--- config.mk ---
export PLATFORM = ihp-sg13g2
export DESIGN_NAME = multichannel_level_meter
export DESIGN_NICKNAME = d
export VERILOG_FILES = /design/src/rtl/multichannel_level_meter.sv
export SDC_FILE = /design/constraint.sdc
export NUM_CORES = 1
export LEC_CHECK = 0
export BUFFER_PORTS_ARGS = -buffer_cell sg13g2_buf_1
export CAP_MARGIN = 20
export CORE_MARGIN = 30
export CORE_UTILIZATION = 50
export CTS_CLUSTER_SIZE = 8
export DETAILED_ROUTE_END_ITERATION = 7
export HOLD_SLACK_MARGIN = 0.1
export PLACE_DENSITY = 0.7
export SLEW_MARGIN = 40
export SYNTH_ARGS = -nofsm -noshare
export SYNTH_HDL_FRONTEND = slang
export SYNTH_SLANG_ARGS = --single-unit
--- constraint.sdc ---
create_clock -name clk -period 7.7 [get_ports clk]
set_clock_uncertainty 0.15 [all_clocks]
set_input_delay 0 -clock clk [delete_from_list [all_inputs] [get_ports clk]]
set_output_delay 0 -clock clk [all_outputs]
set_load 0.1 [all_outputs]
--- src/rtl/multichannel_level_meter.sv ---
// multichannel_level_meter
//   Multi-channel audio level detector. Accepts a time-multiplexed stream of
//   signed PCM samples tagged with a channel index. For each channel it keeps
//   the section peak magnitude, a decaying bar and a held peak marker. It
//   publishes one packed LED array for all channels through a valid/ready
//   handshake.
//
// Ports
//   clk        : single clock, rising edge
//   reset      : asynchronous, active-high
//   i_valid    : sample valid
//   i_ready    : sample accepted on i_valid && i_ready (low during UPDATE)
//   i_channel  : channel index of the sample; indices >= channels are dropped
//   i_value    : signed two's-complement sample
//   o_valid    : o_array holds a snapshot
//   o_ready    : downstream accepts the snapshot on o_valid && o_ready
//   o_array    : channel c LEDs at [c*indicator_width +: indicator_width]
module multichannel_level_meter #(
   parameter int channels             = 2,
   parameter int sample_width         = 16,
   parameter int indicator_width      = 32,
   parameter int section_sample_count = 31,
   parameter int hold_sections        = 32,
   localparam int CW = (channels > 1) ? $clog2(channels) : 1
) (
   input  logic                                clk,
   input  logic                                reset,
   input  logic                                i_valid,
   output logic                                i_ready,
   input  logic [CW-1:0]                       i_channel,
   input  logic signed [sample_width-1:0]      i_value,
   output logic                                o_valid,
   input  logic                                o_ready,
   output logic [channels*indicator_width-1:0] o_array
);

   localparam int MW  = sample_width - 1;
   localparam int PW  = MW + $clog2(indicator_width) + 1;
   localparam int LW  = $clog2(indicator_width + 1);
   localparam int HW  = (hold_sections > 0) ? $clog2(hold_sections + 1) : 1;
   localparam int SCW = (section_sample_count > 1) ? $clog2(section_sample_count) : 1;
   localparam int OW  = channels * indicator_width;
   localparam logic [CW:0] CH_LIM = (CW + 1)'(channels);

   typedef enum logic {ACCUM, UPDATE} state_t;

   // |v|; the most negative code has no positive twin and saturates.
   function automatic logic [MW-1:0] magnitude(input logic signed [sample_width-1:0] v);
      logic [sample_width-1:0] neg;
      neg = ~v + 1'b1;
      if (!v[sample_width-1])     magnitude = v[MW-1:0];
      else if (neg[sample_width-1]) magnitude = '1;
      else                        magnitude = neg[MW-1:0];
   endfunction

   // Scale a section maximum to an LED count, clamped to the bar length.
   function automatic logic [LW-1:0] level_of(input logic [MW-1:0] m);
      logic [PW-1:0] prod;
      logic [PW-1:0] sh;
      prod = PW'(m) * PW'(indicator_width);
      sh   = prod >> MW;
      if (sh > PW'(indicator_width)) level_of = LW'(indicator_width);
      else                           level_of = LW'(sh);
   endfunction

   state_t          state_q, state_d;
   logic [MW-1:0]   sec_max_q [channels];
   logic [MW-1:0]   sec_max_d [channels];
   logic [SCW-1:0]  sec_cnt_q [channels];
   logic [SCW-1:0]  sec_cnt_d [channels];
   logic [LW-1:0]   bar_q     [channels];
   logic [LW-1:0]   bar_d     [channels];
   logic [LW-1:0]   peak_q    [channels];
   logic [LW-1:0]   peak_d    [channels];
   logic [HW-1:0]   hold_q    [channels];
   logic [HW-1:0]   hold_d    [channels];
   logic [CW-1:0]   lat_ch_q, lat_ch_d;
   logic [MW-1:0]   lat_max_q, lat_max_d;
   logic            pending_q, pending_d;
   logic            o_valid_q, o_valid_d;
   logic [OW-1:0]   o_array_q, o_array_d;

   logic [MW-1:0]   mag_in;
   logic [MW-1:0]   cur_max;
   logic [LW-1:0]   lvl;
   logic [LW-1:0]   bar_new;
   logic            acc;
   logic            upd;
   logic            load;
   logic [OW-1:0]   snap;

   assign i_ready = (state_q == ACCUM);
   assign mag_in  = magnitude(i_value);
   assign acc     = i_valid && (state_q == ACCUM) && ({1'b0, i_channel} < CH_LIM);

   always_comb begin
      state_d   = state_q;
      sec_max_d = sec_max_q;
      sec_cnt_d = sec_cnt_q;
      bar_d     = bar_q;
      peak_d    = peak_q;
      hold_d    = hold_q;
      lat_ch_d  = lat_ch_q;
      lat_max_d = lat_max_q;
      cur_max   = '0;
      lvl       = '0;
      bar_new   = '0;
      upd       = 1'b0;
      case (state_q)
         ACCUM: begin
            if (acc) begin
               cur_max = (mag_in > sec_max_q[i_channel]) ? mag_in : sec_max_q[i_channel];
               sec_max_d[i_channel] = cur_max;
               if (sec_cnt_q[i_channel] == SCW'(section_sample_count - 1)) begin
                  // Section complete: hand the final max to the one-cycle update.
                  sec_cnt_d[i_channel] = '0;
                  lat_ch_d  = i_channel;
                  lat_max_d = cur_max;
                  state_d   = UPDATE;
               end else begin
                  sec_cnt_d[i_channel] = sec_cnt_q[i_channel] + 1'b1;
               end
            end
         end
         UPDATE: begin
            lvl     = level_of(lat_max_q);
            bar_new = (lvl >= bar_q[lat_ch_q]) ? lvl : bar_q[lat_ch_q] - 1'b1;
            bar_d[lat_ch_q] = bar_new;
            if (lvl >= peak_q[lat_ch_q]) begin
               peak_d[lat_ch_q] = lvl;
               hold_d[lat_ch_q] = HW'(hold_sections);
            end else if (hold_q[lat_ch_q] != '0) begin
               hold_d[lat_ch_q] = hold_q[lat_ch_q] - 1'b1;
            end else begin
               // Falling marker never drops below the bar it sits on.
               peak_d[lat_ch_q] = (bar_new > peak_q[lat_ch_q] - 1'b1) ?
                                  bar_new : peak_q[lat_ch_q] - 1'b1;
            end
            sec_max_d[lat_ch_q] = '0;
            upd     = 1'b1;
            state_d = ACCUM;
         end
      endcase
   end

   // LED image: bar filled from bit 0, plus a single marker bit for the peak.
   always_comb begin
      snap = '0;
      for (int c = 0; c < channels; c++) begin
         for (int k = 0; k < indicator_width; k++) begin
            if ((LW'(k) < bar_q[c]) || ((peak_q[c] != '0) && (LW'(k + 1) == peak_q[c])))
               snap[c*indicator_width + k] = 1'b1;
         end
      end
   end

   // An update landing in the load cycle re-arms pending so it is not lost.
   always_comb begin
      load      = pending_q && (!o_valid_q || o_ready);
      pending_d = load ? upd : (pending_q || upd);
      o_valid_d = load ? 1'b1 : (o_ready ? 1'b0 : o_valid_q);
      o_array_d = load ? snap : o_array_q;
   end

   always_ff @(posedge clk or posedge reset) begin
      if (reset) begin
         state_q   <= ACCUM;
         lat_ch_q  <= '0;
         lat_max_q <= '0;
         pending_q <= 1'b0;
         o_valid_q <= 1'b0;
         o_array_q <= '0;
         for (int c = 0; c < channels; c++) begin
            sec_max_q[c] <= '0;
            sec_cnt_q[c] <= '0;
            bar_q[c]     <= '0;
            peak_q[c]    <= '0;
            hold_q[c]    <= '0;
         end
      end else begin
         state_q   <= state_d;
         lat_ch_q  <= lat_ch_d;
         lat_max_q <= lat_max_d;
         pending_q <= pending_d;
         o_valid_q <= o_valid_d;
         o_array_q <= o_array_d;
         sec_max_q <= sec_max_d;
         sec_cnt_q <= sec_cnt_d;
         bar_q     <= bar_d;
         peak_q    <= peak_d;
         hold_q    <= hold_d;
      end
   end

   assign o_valid = o_valid_q;
   assign o_array = o_array_q;

endmodule

-- Yosys cells after proc, flatten, opt, wreduce, memory -nomap -nowiden
Index checks and enable logic that the tools add are counted.
- bitwise gates (word level): 11
- eq/ne operators: 67
- magnitude comparators: 73
- reductions and logical operators: 144
- multiplexer cells: 114
- add/subtract/negate cells: 5
- operators by type and width (kind ; number):
    == test 5 x 6 -> 1 bit, first input constant ; 32
    < comparator 5 x 6 -> 1 bit, first input constant ; 32
    2-to-1 mux 15 bit ; 8
    == test 4 x 6 -> 1 bit, first input constant ; 16
    < comparator 4 x 6 -> 1 bit, first input constant ; 16
    2-to-1 mux 6 bit ; 14
    2-to-1 mux 1 bit ; 70
    logical AND 1 bit ; 68
    logical OR 1 bit ; 66
    one-hot mux 30 bit (2 select lines) ; 1
    bitwise mux 12 bit ; 4
    == test 3 x 6 -> 1 bit, first input constant ; 8
    < comparator 3 x 6 -> 1 bit, first input constant ; 8
    2-to-1 mux 12 bit ; 4
    AND 30 bit ; 1
    bitwise mux 30 bit ; 1
    demux 15 bit (select 1 bit) ; 2
    2-to-1 mux 30 bit ; 1
    NOT 30 bit ; 1
    == test 2 x 6 -> 1 bit, first input constant ; 4
    < comparator 1 x 6 -> 1 bit, first input constant ; 4
    < comparator 2 x 6 -> 1 bit, first input constant ; 4
    AND 10 bit ; 2
    2-to-1 mux 5 bit ; 4
    other kinds (29) ; 43
- flip-flop bits (word level): 159
- output and inout port bits: 66
- word-level logic and storage cells: 430
- bits of input ports: 21

-- Logic depth before layout (Yosys ltp)
Gate-level depths: netlist (run 1).
- depth after elaboration: 11
- gate-level depth with buffers: 16
- depth with buffers taken out: 10

-- Worst setup path before layout (run 1)
Ideal clock, no wire load.
- path type: register to register
- start: register lat_ch_q
- end: register peak_q[3] in the netlist's numbering
- required time: 7.422 ns
- buffers on the path: 5
- stages on the path, launching flop included: 14
- library setup time: 0.128 ns
- arrival time: 1.933 ns
- path slack: 5.489 ns
- clock period less this slack: 2.211 ns
- cell sequence: dfrbpq_1 buf_4 buf_4 buf_2 buf_4 mux2_1 nor2_1 nand2_1 mux2_1 a21o_1 buf_1 mux2_1 nor4_1 o21ai_1
- cells in the longest elaborated chain, start to end: 11
- elaborated cells between the ends (all ways): 29
- classes of those cells: add/sub (2); order compare (5); eq/ne (1); mux (17); bitwise (1); reduce/logical (3)
- ends and longest elaborated chain (item ; line ; text):
    start: declaration ; 77 ; logic [CW-1:0] lat_ch_q, lat_ch_d;
    start signal: assignment ; 182 ; lat_ch_q <= lat_ch_d;
    NOT 1 -> 2 bit * ; n/a ;
    2-to-1 mux 6 bit (implied by the code) (3 in series) ; 127 ; bar_new = (lvl >= bar_q[lat_ch_q]) ? lvl : bar_q[lat_ch_q] - 1'b1;
    subtractor 6 x 1 -> 6 bit or greater-or-equal comparator 6 bit (tied branches) ; 127 ;
    2-to-1 mux 6 bit ; 127 ;
    > comparator 6 bit ; 136 ; peak_d[lat_ch_q] = (bar_new > peak_q[lat_ch_q] - 1'b1) ?
    2-to-1 mux 6 bit ; 136 ;
    bitwise mux 12 bit ; 136 ;
    2-to-1 mux 12 bit ; 132 ; end else if (hold_q[lat_ch_q] != '0) begin
    2-to-1 mux 12 bit ; 129 ; if (lvl >= peak_q[lat_ch_q]) begin
    end signal: assignment ; 190 ; peak_q <= peak_d;
    end: declaration ; 73 ; logic [LW-1:0] peak_q [channels];
Every way passes the cells marked *; elsewhere a longest branch is shown, timed or not. The select of a mux whose other input is x is not followed.
A chain may end at the register's enable or synchronous reset.

-- Worst setup path in the final report (run 1)
- start: register lat_ch_q
- end: register peak_q[10] in the netlist's numbering
Same word-level chain as after synthesis.

==> flow_metrics.tcl, run 1 <==
set metrics [dict create \
    max_freq_mhz 338 \
    drv_cap 0 \
    leakage_nw 1090 \
    start_util 0.503 \
    clockRootBuffer "buf_8" \
    critPathRequiredTime_ns 7.77 \
    r2r_slack_ns 4.74 \
    drive_gt1_frac 0.0395 \
    status "finished with violations" \
    arrival_ns 3.04 \
    hold_depth 2 \
    tightest_slew_ns 0.458 \
    vias 9372 \
    netlist_area_sq_um 18000 \
    critPathKind "flop to flop" \
    placed_cells_incl_taps 1274 \
    violations "max-fanout violations" \
    syn_avg_cell_area_sq_um 14.8 \
    ctsHoldBuffers 32 \
    period_share 0.385 \
    stdcell_count 1366 \
    setup_viol 0 \
    fin_hold_ws_ns 0.127 \
    synth_cells 1217 \
    fin_crit_ns 2.96 \
    chipHeight_um 250 \
    rsz0062_at_grt "no" \
    antenna_cells 0 \
    ys_ff_latch 149 \
    ys_warn_count 1 \
    worstPathMaxFanout 8 \
    reg2reg_depth 13 \
    cts_setup_buffers 0 \
    drt_iter0_markers 615 \
    drt_wl_total_um 38500 \
    crit_path_end_kind "flop" \
    vdd_drop_max_mv 3.29 \
    syn_to_final_growth_pct 12.5 \
    r2r_start "lat_ch_q$_DFFE_PP0P_" \
    syn_nets 1238 \
    io_buffer_count 86 \
    place_congestion 0.529 \
    drv_fanout 1 \
    clock_latency_ns 0.38 \
    grt_pass1_vias 9320 \
    final_max_slew_viol_count 0 \
    dr.pass1.iters 5 \
    ant_nets 0 \
    hpwlAfterDp_um 29400 \
    synth_seq_area_share 0.406 \
    grt_pass1_wl_um 61200 \
    cts.sinks 149 \
    num_rows 50 \
    dieArea_sq_um 62300 \
    min-delay-start "o_array[15]$_DFFE_PP0P_" \
    numCtsBuffers 49 \
    nets 1378 \
    ios 87 \
    powerDensity_nw_per_um2 172 \
    cts_resized 0 \
    taps 0 \
    grt_max_degree 17 \
    relSlewSlack 0.817 \
    via_per_inst 6.86 \
    wl_per_cell_um 28.2 \
    worstHoldEndpoint "o_array[15]$_DFFE_PP0P_" \
    die_w_um 250 \
    hold_violations 0 \
    coreArea_sq_um 35700 \
    synth_flop_cell "dfrbpq_1" \
    overflow 0 \
    antenna_found_initial 0 \
    clk_pin_slew_worst_paths_ns 0.03 \
    cts_htree_levels 5 \
    critPathLaunchType "flop" \
    timing.rr.end "peak_q[10]$_DFFE_PP0P_" \
    synth_cell_types 32 \
    grt_use_total 0.0813 \
    drc 0 \
    tns_ns 0 \
    cts_tree "built" \
    clk_path_buf_depth 3 \
    min_path_type "flop to flop" \
]
-- cell type report --
class	instances	area, sq um
Clock buffer	49	1500
Clock inverter	11	59.9
Fill cell	1969	15500
Inverter	64	348
Multi-Input combinational cell	874	9120
Sequential cell	149	7300
Timing Repair Buffer	219	1880
-- cell usage in the layout, fill, tap and decap left out, types with 13 or more instances in the layout --
| cell | n |
|---|---|
| a21o_1 | 31 |
| a21oi_1 | 78 |
| a221oi_1 | 49 |
| a22oi_1 | 40 |
| and2_1 | 61 |
| and3_1 | 13 |
| buf_1 | 187 |
| buf_16 | 16 |
| buf_8 | 33 |
| dfrbpq_1 | 149 |
| dlygate4sd3_1 | 32 |
| inv_1 | 75 |
| mux2_1 | 74 |
| nand2_1 | 125 |
| nand2b_1 | 23 |
| nand3_1 | 28 |
| nand4_1 | 16 |
| nor2_1 | 59 |
| nor2b_1 | 21 |
| nor3_1 | 28 |
| nor4_1 | 17 |
| o21ai_1 | 131 |
| or2_1 | 25 |
| xnor2_1 | 15 |
-- power by group --
part,internal [W],switching (W)
logic,0.000415,0.000780
registers,0.00129,0.0000878
clock network,0.000620,0.000283
-- cells by family (layout without fill, tap and decap cells) --
| logic type | after synthesis | in the layout | share of synthesized area |
|---|---|---|---|
| simple gates | 447 | 447 | 0.222 |
| compound gates | 329 | 329 | 0.191 |
| buf+inv | 194 | 343 | 0.0861 |
| flops | 149 | 149 | 0.406 |
| mux | 74 | 74 | 0.0747 |
| xor+xnor | 24 | 24 | 0.0194 |
-- Yosys cell counts, drive strengths merged (21+ instances only) --
master | instances | area [sq um]
a21oi | 78 | 708
or2 | 25 | 227
a221oi | 49 | 711
nor2 | 59 | 428
buf | 130 | 1200
inv | 64 | 348
nand3 | 28 | 254
and2 | 61 | 553
nor3 | 30 | 287
nand2 | 125 | 907
nor2b | 21 | 191
dfrbpq | 149 | 7300
a22oi | 40 | 434
nand2b | 23 | 209
o21ai | 131 | 1190
a21o | 31 | 394
mux2 | 74 | 1340
-- critical path: stages, from the launching register on --
cell	delay, ns
dfrbpq_1	0.24
buf_1	0.17
buf_1	0.19
mux2_1	0.22
nor2_1	0.06
o21ai_1	0.15
nand3_1	0.27
nand2_1	0.23
mux2_1	0.23
a21oi_1	0.25
buf_1	0.20
or4_1	0.13
nand4_1	0.20
o21ai_1	0.13
-- metal layers --
layer | vias to the layer above | routed length, um | part of all wire | global-route usage
Metal4 | 6 | 1900 | 0.049 | 0.00223
Metal2 | 4399 | 18900 | 0.49 | 0.199
Metal1 | 4649 | - | - | -
Metal3 | 318 | 17700 | 0.46 | 0.131
Metal5 | - | 51 | 0.0013 | 0
-- through the flow --
step / setup slack (ns) / util / power, W / cell area, sq um
final: 4.74 / 0.566 / 0.00348 / 20200
after CTS: 4.79 / 0.566 / 0.00347 / 20200
after global placement: 4.92 / 0.507 / 0.00253 / 18100
after detailed placement: 4.82 / 0.507 / 0.00254 / 18100
after global routing: 4.46 / 0.566 / 0.00363 / 20200
after floorplan: 4.80 / - / 0.00232 / 18000
-- worst max path at each step --
| stage | endpoint | from | slack [ns] |
|---|---|---|---|
| final | peak_q[10]$_DFFE_PP0P_ | lat_ch_q$_DFFE_PP0P_ | 4.74 |
| after detailed placement | peak_q[3]$_DFFE_PP0P_ | lat_ch_q$_DFFE_PP0P_ | 4.82 |
| after CTS | peak_q[3]$_DFFE_PP0P_ | lat_ch_q$_DFFE_PP0P_ | 4.79 |
| after floorplan | bar_q[0]$_DFFE_PP0P_ | reset | 4.80 |
| after global routing | peak_q[3]$_DFFE_PP0P_ | lat_ch_q$_DFFE_PP0P_ | 4.46 |
| after global placement | sec_max_q[2]$_DFFE_PP0P_ | i_value[0] | 4.92 |
-- registers in the layout (all words and copies together) (netlist names), 5 cells and up --
register	count
sec_cnt_q	10
bar_q	12
hold_q	12
lat_max_q	5
peak_q	12
sec_max_q	30
o_array	64
Power figures use the tool's default switching activity.
==> run 2, diff against run 1 <==
--- a/config.mk
+++ b/config.mk
@@ -5,6 +5,7 @@
 export SDC_FILE = /design/constraint.sdc
 export NUM_CORES = 1
 export LEC_CHECK = 0
+export ABC_AREA = 1
 export BUFFER_PORTS_ARGS = -buffer_cell sg13g2_buf_1
 export CAP_MARGIN = 20
 export CORE_MARGIN = 30
@@ -12,7 +13,7 @@
 export CTS_CLUSTER_SIZE = 8
 export DETAILED_ROUTE_END_ITERATION = 7
 export HOLD_SLACK_MARGIN = 0.1
-export PLACE_DENSITY = 0.7
+export PLACE_DENSITY = 0.73
 export SLEW_MARGIN = 40
 export SYNTH_ARGS = -nofsm -noshare
 export SYNTH_HDL_FRONTEND = slang
==> constraint.sdc (replaced) <==
create_clock -name clk -period 2.7 [get_ports clk]
set_clock_uncertainty 0.15 [all_clocks]
set_input_delay 0 -clock clk [delete_from_list [all_inputs] [get_ports clk]]
set_output_delay 0 -clock clk [all_outputs]
set_load 0.1 [all_outputs]
==> run 2 against run 1 <==
Compared with the run above:
- largest power group is now combinational logic
- synthesized cell count shrank 2.5%
- critical path type is now primary input to flop
- the flow still finishes with violations (max-fanout violations)
- highest routed layer unchanged
- critical path depth grew 13
- sequential share of layout area grew 2.7 points
==> flow_metrics.tcl, run 2 <==
set metrics [dict create \
    fin_ws_ns 0.218 \
    critPathLaunchType "primary input" \
    vdd_drop_max_mv 12.5 \
    grt_pass1_vias 8449 \
    arrival_ns 2.58 \
    tightest_slew_ns 0.452 \
    synth_cell_types 31 \
    tns_ns 0 \
    crit_end "sec_max_q[28]$_DFFE_PP0P_" \
    clk_pin_slew_worst_paths_ns 0.02 \
    nets 1413 \
    wl_per_cell_um 23.6 \
    slowest_delay_ns 0.37 \
    power_w 0.0126 \
    synthTopCellsByCount "nand2_1 (189), inv_1 (185), dfrbpq_1 (149), nor2_1 (129), a22oi_1 (85)" \
    cpMostUsedCell "nand2_1" \
    die_w_um 238 \
    timing.rr.end "peak_q[8]$_DFFE_PP0P_" \
    ys_ff_latch 149 \
    cts_htree_levels 5 \
    drt_iter0_markers 491 \
    start_util 0.503 \
    dr.pass1.iters 5 \
    vias 8582 \
    ys_warn_count 1 \
    nFillCells 1700 \
    clk_path_buf_depth 3 \
    final_common_cell "inv_1" \
    antenna_found_initial 0 \
    fin_area_sq_um 18800 \
    drive_gt1_frac 0.0600 \
    num_rows 47 \
    hold_violations 0 \
    grt_max_degree 17 \
    yosys.area.top_type "dfrbpq_1" \
    grt_pass1_wl_um 52700 \
    clock_latency_ns 0.37 \
    via_per_inst 6.13 \
    final_cell_mix "inv_1 (195), nand2_1 (188), buf_1 (180)" \
    r2r_start "lat_ch_q$_DFFE_PP0P_" \
    max_freq_mhz 403 \
    synthTopCellsByArea "dfrbpq_1 (46%), nand2_1 (8.6%), inv_1 (6.3%)" \
    netlist_area_sq_um 15900 \
    numCtsBuffers 49 \
    clockRootBuffer "buf_8" \
    chipHeight_um 238 \
    crit_start "i_value[1]" \
    ant_nets 0 \
    worstPathMaxFanout 7 \
    synth_cells 1186 \
    taps 0 \
    min_path_type "primary input to flop" \
    utilization 0.596 \
    synth_seq_area_share 0.460 \
    reg2reg_depth 20 \
    overflow 0 \
    syn_avg_cell_area_sq_um 13.4 \
    routed-wl-metal3_um 15700 \
    grt_use_total 0.0767 \
    cts.sinks 149 \
    drv_fanout 1 \
    crit_path_end_kind "flop" \
    period_share 0.919 \
    final_max_slew_viol_count 0 \
    dpl_cell_area_sq_um 16700 \
    synth_top_area_share 0.460 \
    place_congestion 0.549 \
    critPathKind "primary input to flop" \
    violations "max-fanout violations" \
    wl_metal2_um 15800 \
    synth_flop_cell "dfrbpq_1" \
    relSlewSlack 0.820 \
    leakage_nw 906 \
    coreArea_sq_um 31600 \
    hpwlAfterDp_um 25100 \
    io_buffer_count 86 \
    largest_register_ffs 64 \
    cp_slowest_cell "dlygate4sd3_1" \
    drc 0 \
    cts_tree "built" \
    critPathRequiredTime_ns 2.80 \
    fin_crit_ns 2.48 \
    yosys.cell_count.top_type "nand2_1" \
    drv_cap 0 \
    antenna_cells 0 \
    dieArea_sq_um 56700 \
    metal4WireLength_um 1600 \
    r2r_slack_ns 0.22 \
    ios 87 \
    powerDensity_nw_per_um2 671 \
    syn_nets 1207 \
    status "finished with violations" \
    setup_viol 0 \
    syn_to_final_growth_pct 18.5 \
    pre_cts_slack_ns 0.0343 \
    rsz0062_at_grt "no" \
    drt_wl_total_um 33100 \
]
[run 2: changes by cell type after synthesis, sizes merged, moves of 27 or more]
| cell | change |
|---|---|
| a21o | -27 |
| nand3 | +56 |
| nand2 | +81 |
| buf | -72 |
| inv | +121 |
| mux2 | -72 |
| a221oi | -45 |
| a22oi | +45 |
| and2 | -49 |
| nor2 | +73 |
| o21ai | -55 |
[run 2: cells by family (layout without fill, tap and decap cells)]
family	Yosys count	in the layout	synth area share
buffers and inverters	243	458	0.0937
AND/OR/NAND/NOR	518	518	0.266
flip-flops	149	149	0.460
XOR/XNOR	27	27	0.0247
AO/OA/AOI/OAI	247	247	0.153
multiplexers	2	2	0.00229
[run 2: worst min-delay path by stage]
stage,to,slack [ns],depth (start not counted),startpoint
3_5_place_dp,o_valid$_DFFE_PP0P_,0.11,3,o_ready
5_1_grt,state_q$_DFF_PP0_,0.14,5,i_valid
4_1_cts,state_q$_DFF_PP0_,0.11,5,i_valid
2_1_floorplan,o_valid$_DFFE_PP0P_,-0.0007,2,o_ready
6_report,state_q$_DFF_PP0_,0.13,5,i_valid
3_3_place_gp,o_valid$_DFFE_PP0P_,0.11,3,o_ready
[run 2: area by class of cell]
| class | count | area, sq um | share of cell area |
|---|---|---|---|
| Clock inverter | 11 | 59.9 | 0.00319 |
| Sequential cell | 149 | 7300 | 0.388 |
| Multi-Input combinational cell | 794 | 7090 | 0.377 |
| Clock buffer | 49 | 1500 | 0.0800 |
| Inverter | 185 | 1010 | 0.0537 |
| Timing Repair Buffer | 213 | 1830 | 0.0976 |
[run 2: what timing repair did]
item | 4_1_cts | 5_1_grt
hold endpoints to repair | 75 | 0
setup buffers | 0 | 15
resized for setup | 0 | 8
hold buffers | 26 | 0
endpoints found under the setup margin | 0 | 38
[run 2: power by group]
part | switching, W | total, W | internal [W]
Combinational | 0.00394 | 0.00541 | 0.00147
Clock | 0.000769 | 0.00254 | 0.00177
Sequential | 0.000414 | 0.00468 | 0.00426
[run 2: per-stage QoR]
stage | cells | hold slack, ns
2_1_floorplan | 1186 | -0.000746
5_1_grt | 1401 | 0.138
3_3_place_gp | 1301 | 0.110
4_1_cts | 1387 | 0.112
6_report | 1401 | 0.125
3_5_place_dp | 1301 | 0.106
[run 2: worst max-delay path, delay by kind of cell]
family | cells | cell delay, ns
AND/OR/NAND/NOR | 20 | 1.70
buffers and inverters | 5 | 0.79
AO/OA/AOI/OAI | 1 | 0.08
[run 2: per-layer routing]
| layer | global-route usage | vias to the layer above | part of all wire |
|---|---|---|---|
| Metal5 | 0 | - | 0.0011 |
| Metal2 | 0.181 | 3888 | 0.48 |
| Metal1 | - | 4394 | - |
| Metal4 | 0.00106 | 7 | 0.049 |
| Metal3 | 0.130 | 293 | 0.47 |
==> run 3, diff against run 2 <==
--- a/config.mk
+++ b/config.mk
@@ -7,13 +7,13 @@
 export LEC_CHECK = 0
 export ABC_AREA = 1
 export BUFFER_PORTS_ARGS = -buffer_cell sg13g2_buf_1
-export CAP_MARGIN = 20
-export CORE_MARGIN = 30
-export CORE_UTILIZATION = 50
+export CAP_MARGIN = 5
+export CORE_MARGIN = 20
+export CORE_UTILIZATION = 45
 export CTS_CLUSTER_SIZE = 8
 export DETAILED_ROUTE_END_ITERATION = 7
 export HOLD_SLACK_MARGIN = 0.1
-export PLACE_DENSITY = 0.73
+export PLACE_DENSITY = 0.67
 export SLEW_MARGIN = 40
 export SYNTH_ARGS = -nofsm -noshare
 export SYNTH_HDL_FRONTEND = slang
==> run 3 against run 2 <==
Compared with the run above:
- the run still ends with max-fanout violations unresolved
- die area down 8.5%
- cell count is 0.71% higher
- worst setup slack worse by 0.18 ns
- via count fell by 1.2%
- sequential power is essentially flat
- combinational power about the same
- wire length shrank 0.38%
- flip-flop and latch count stayed put
- global-route usage rose by 0.76 points
- maximum frequency shrank 6.6%
- first-iteration DRC count decreased by 5.7%
- register-to-register slack about the same
- critical path type unchanged
- critical endpoint is now sec_max_q[0]$_DFFE_PP0P_
==> flow_metrics.tcl, run 3 (synthesized netlist as in run 2, its figures left out) <==
set metrics [dict create \
    reg2reg_depth 19 \
    drv_fanout 1 \
    io_buffer_count 86 \
    syn_to_final_growth_pct 19.2 \
    vdd_drop_max_mv 14.9 \
    hold_violations 0 \
    numCtsBuffers 49 \
    chipHeight_um 228 \
    wl_per_cell_um 23.3 \
    cts.sinks 149 \
    coreArea_sq_um 34000 \
    drv_cap 0 \
    tightest_slew_ns 0.445 \
    final_max_slew_viol_count 0 \
    powerDensity_nw_per_um2 669 \
    crit_path_end_kind "flop" \
    switchingPower_w 0.00513 \
    dieArea_sq_um 51900 \
    drive_gt1_frac 0.0624 \
    wl_metal2_um 16100 \
    taps 0 \
    final_cell_mix "inv_1 (195), nand2_1 (188), buf_1 (181)" \
    hpwlAfterDp_um 24900 \
    cts_htree_levels 5 \
    r2r_start "bar_q[9]$_DFFE_PP0P_" \
    arrival_ns 2.76 \
    place_congestion 0.521 \
    via_per_inst 6.01 \
    combPwrFrac 0.427 \
    ant_nets 0 \
    leakage_nw 1040 \
    critPathKind "primary input to flop" \
    power_frac_clock 0.202 \
    status "finished with violations" \
    grt_max_degree 17 \
    metal4WireLength_um 1070 \
    hold_depth 1 \
    worstPathMaxFanout 8 \
    tns_ns 0 \
    drt_iter0_markers 463 \
    vias 8475 \
    power.internal_w 0.00752 \
    largest_register_ffs 64 \
    ios 87 \
    overflow 0 \
    p_sw_frac 0.406 \
    clk_path_buf_depth 3 \
    worstHoldEndpoint "sec_cnt_q[5]$_DFFE_PP0P_" \
    grt_use_total 0.0843 \
    grt_pass1_vias 8424 \
    critPathLaunchType "primary input" \
    final_common_cell "inv_1" \
    min_path_type "flop to flop" \
    min-delay-start "sec_cnt_q[5]$_DFFE_PP0P_" \
    clk_pin_slew_worst_paths_ns 0.03 \
    grt_pass1_wl_um 52300 \
    power_w 0.0126 \
    clock_latency_ns 0.37 \
    timing.rr.end "peak_q[8]$_DFFE_PP0P_" \
    antenna_found_initial 0 \
    die_w_um 228 \
    drt_wl_total_um 32900 \
    clockRootBuffer "buf_8" \
    rsz0062_at_grt "yes" \
    cts_tree "built" \
    seqPwrFrac 0.371 \
    setup_viol 0 \
    drc 0 \
    dr.pass1.iters 4 \
    start_util 0.467 \
    max_freq_mhz 376 \
    num_rows 48 \
    r2r_slack_ns 0.21 \
    period_share 0.985 \
    nets 1423 \
    antenna_cells 0 \
    fin_crit_ns 2.66 \
    critPathRequiredTime_ns 2.80 \
    violations "max-fanout violations" \
    relSlewSlack 0.823 \
    routed-wl-metal3_um 15800 \
]
==> run 3: timing repair <==
item,in CTS,in global routing
setup buffers,0,21
hold buffers,31,0
hold endpoints to repair,78,0
setup endpoints to repair,0,9
gates resized for setup,0,9
==> run 3: how the worst max path moves through the flow <==
stage,startpoint,to,slack (ns)
floorplan,lat_ch_q$_DFFE_PP0P_,peak_q[3]$_DFFE_PP0P_,0.58
global placement,i_value[0],sec_max_q[15]$_DFFE_PP0P_,0.14
detailed placement,i_value[0],sec_max_q[25]$_DFFE_PP0P_,-0.02
CTS,i_value[8],sec_max_q[0]$_DFFE_PP0P_,0.05
global route,i_value[0],sec_max_q[0]$_DFFE_PP0P_,-0.11
finish,i_value[0],sec_max_q[0]$_DFFE_PP0P_,0.04
==> run 3: area by class of cell <==
cell class / instances / area [sq um]
clock buffer: 49 / 1500
clock inverter: 11 / 59.9
fill: 1943 / 15000
inverter: 185 / 1010
multi-input combinational: 794 / 7080
sequential: 149 / 7300
timing repair buffer: 223 / 1960
==> run 3: worst max-delay path, stage by stage <==
cell and delay, ns:
buf_1 0.07, nor2_2 0.09, nand4_1 0.23, nor3_2 0.18
nand4_1 0.13, buf_2 0.12, nor3_2 0.11, nand4_1 0.22
buf_4 0.15, buf_1 0.09, nand2_2 0.04, inv_1 0.05
nand2b_2 0.04, o21ai_1 0.07, nor2_2 0.06, nand3_1 0.10
nor2_2 0.08, nand2_1 0.06, nand2_1 0.04, nand2_2 0.05
nand2_2 0.05, buf_4 0.12, nand3_1 0.12, nand3_1 0.07
dlygate4sd3_1 0.38, nand2_1 0.04
==> run 3: per-stage QoR <==
step | util | area, sq um | hold slack [ns] | cells | worst slack, ns
2_1_floorplan | - | 15900 | -0.000746 | 1186 | 0.581
3_3_place_gp | 0.490 | 16700 | 0.116 | 1299 | 0.143
3_5_place_dp | 0.490 | 16700 | 0.117 | 1299 | -0.0224
4_1_cts | 0.551 | 18700 | 0.133 | 1390 | 0.0455
5_1_grt | 0.557 | 18900 | 0.147 | 1411 | -0.107
6_report | 0.557 | 18900 | 0.134 | 1411 | 0.0418
==> run 3: power by group through the flow <==
stage | clock network [W] | logic, W | registers (W)
after detailed placement | 0 | 0.00524 | 0.00472
after global placement | 0 | 0.00522 | 0.00470
after floorplan | 0 | 0.00271 | 0.00610
after CTS | 0.00257 | 0.00530 | 0.00470
final | 0.00255 | 0.00540 | 0.00470
after global routing | 0.00268 | 0.00584 | 0.00479
==> run 3: metal layers <==
metal   up-vias  GRT usage  part of all wire
Metal1     4412          -                 -
Metal2     3842      0.201              0.49
Metal3      221      0.142              0.48
Metal4        0   0.000255             0.032
Metal5        -          0                 0
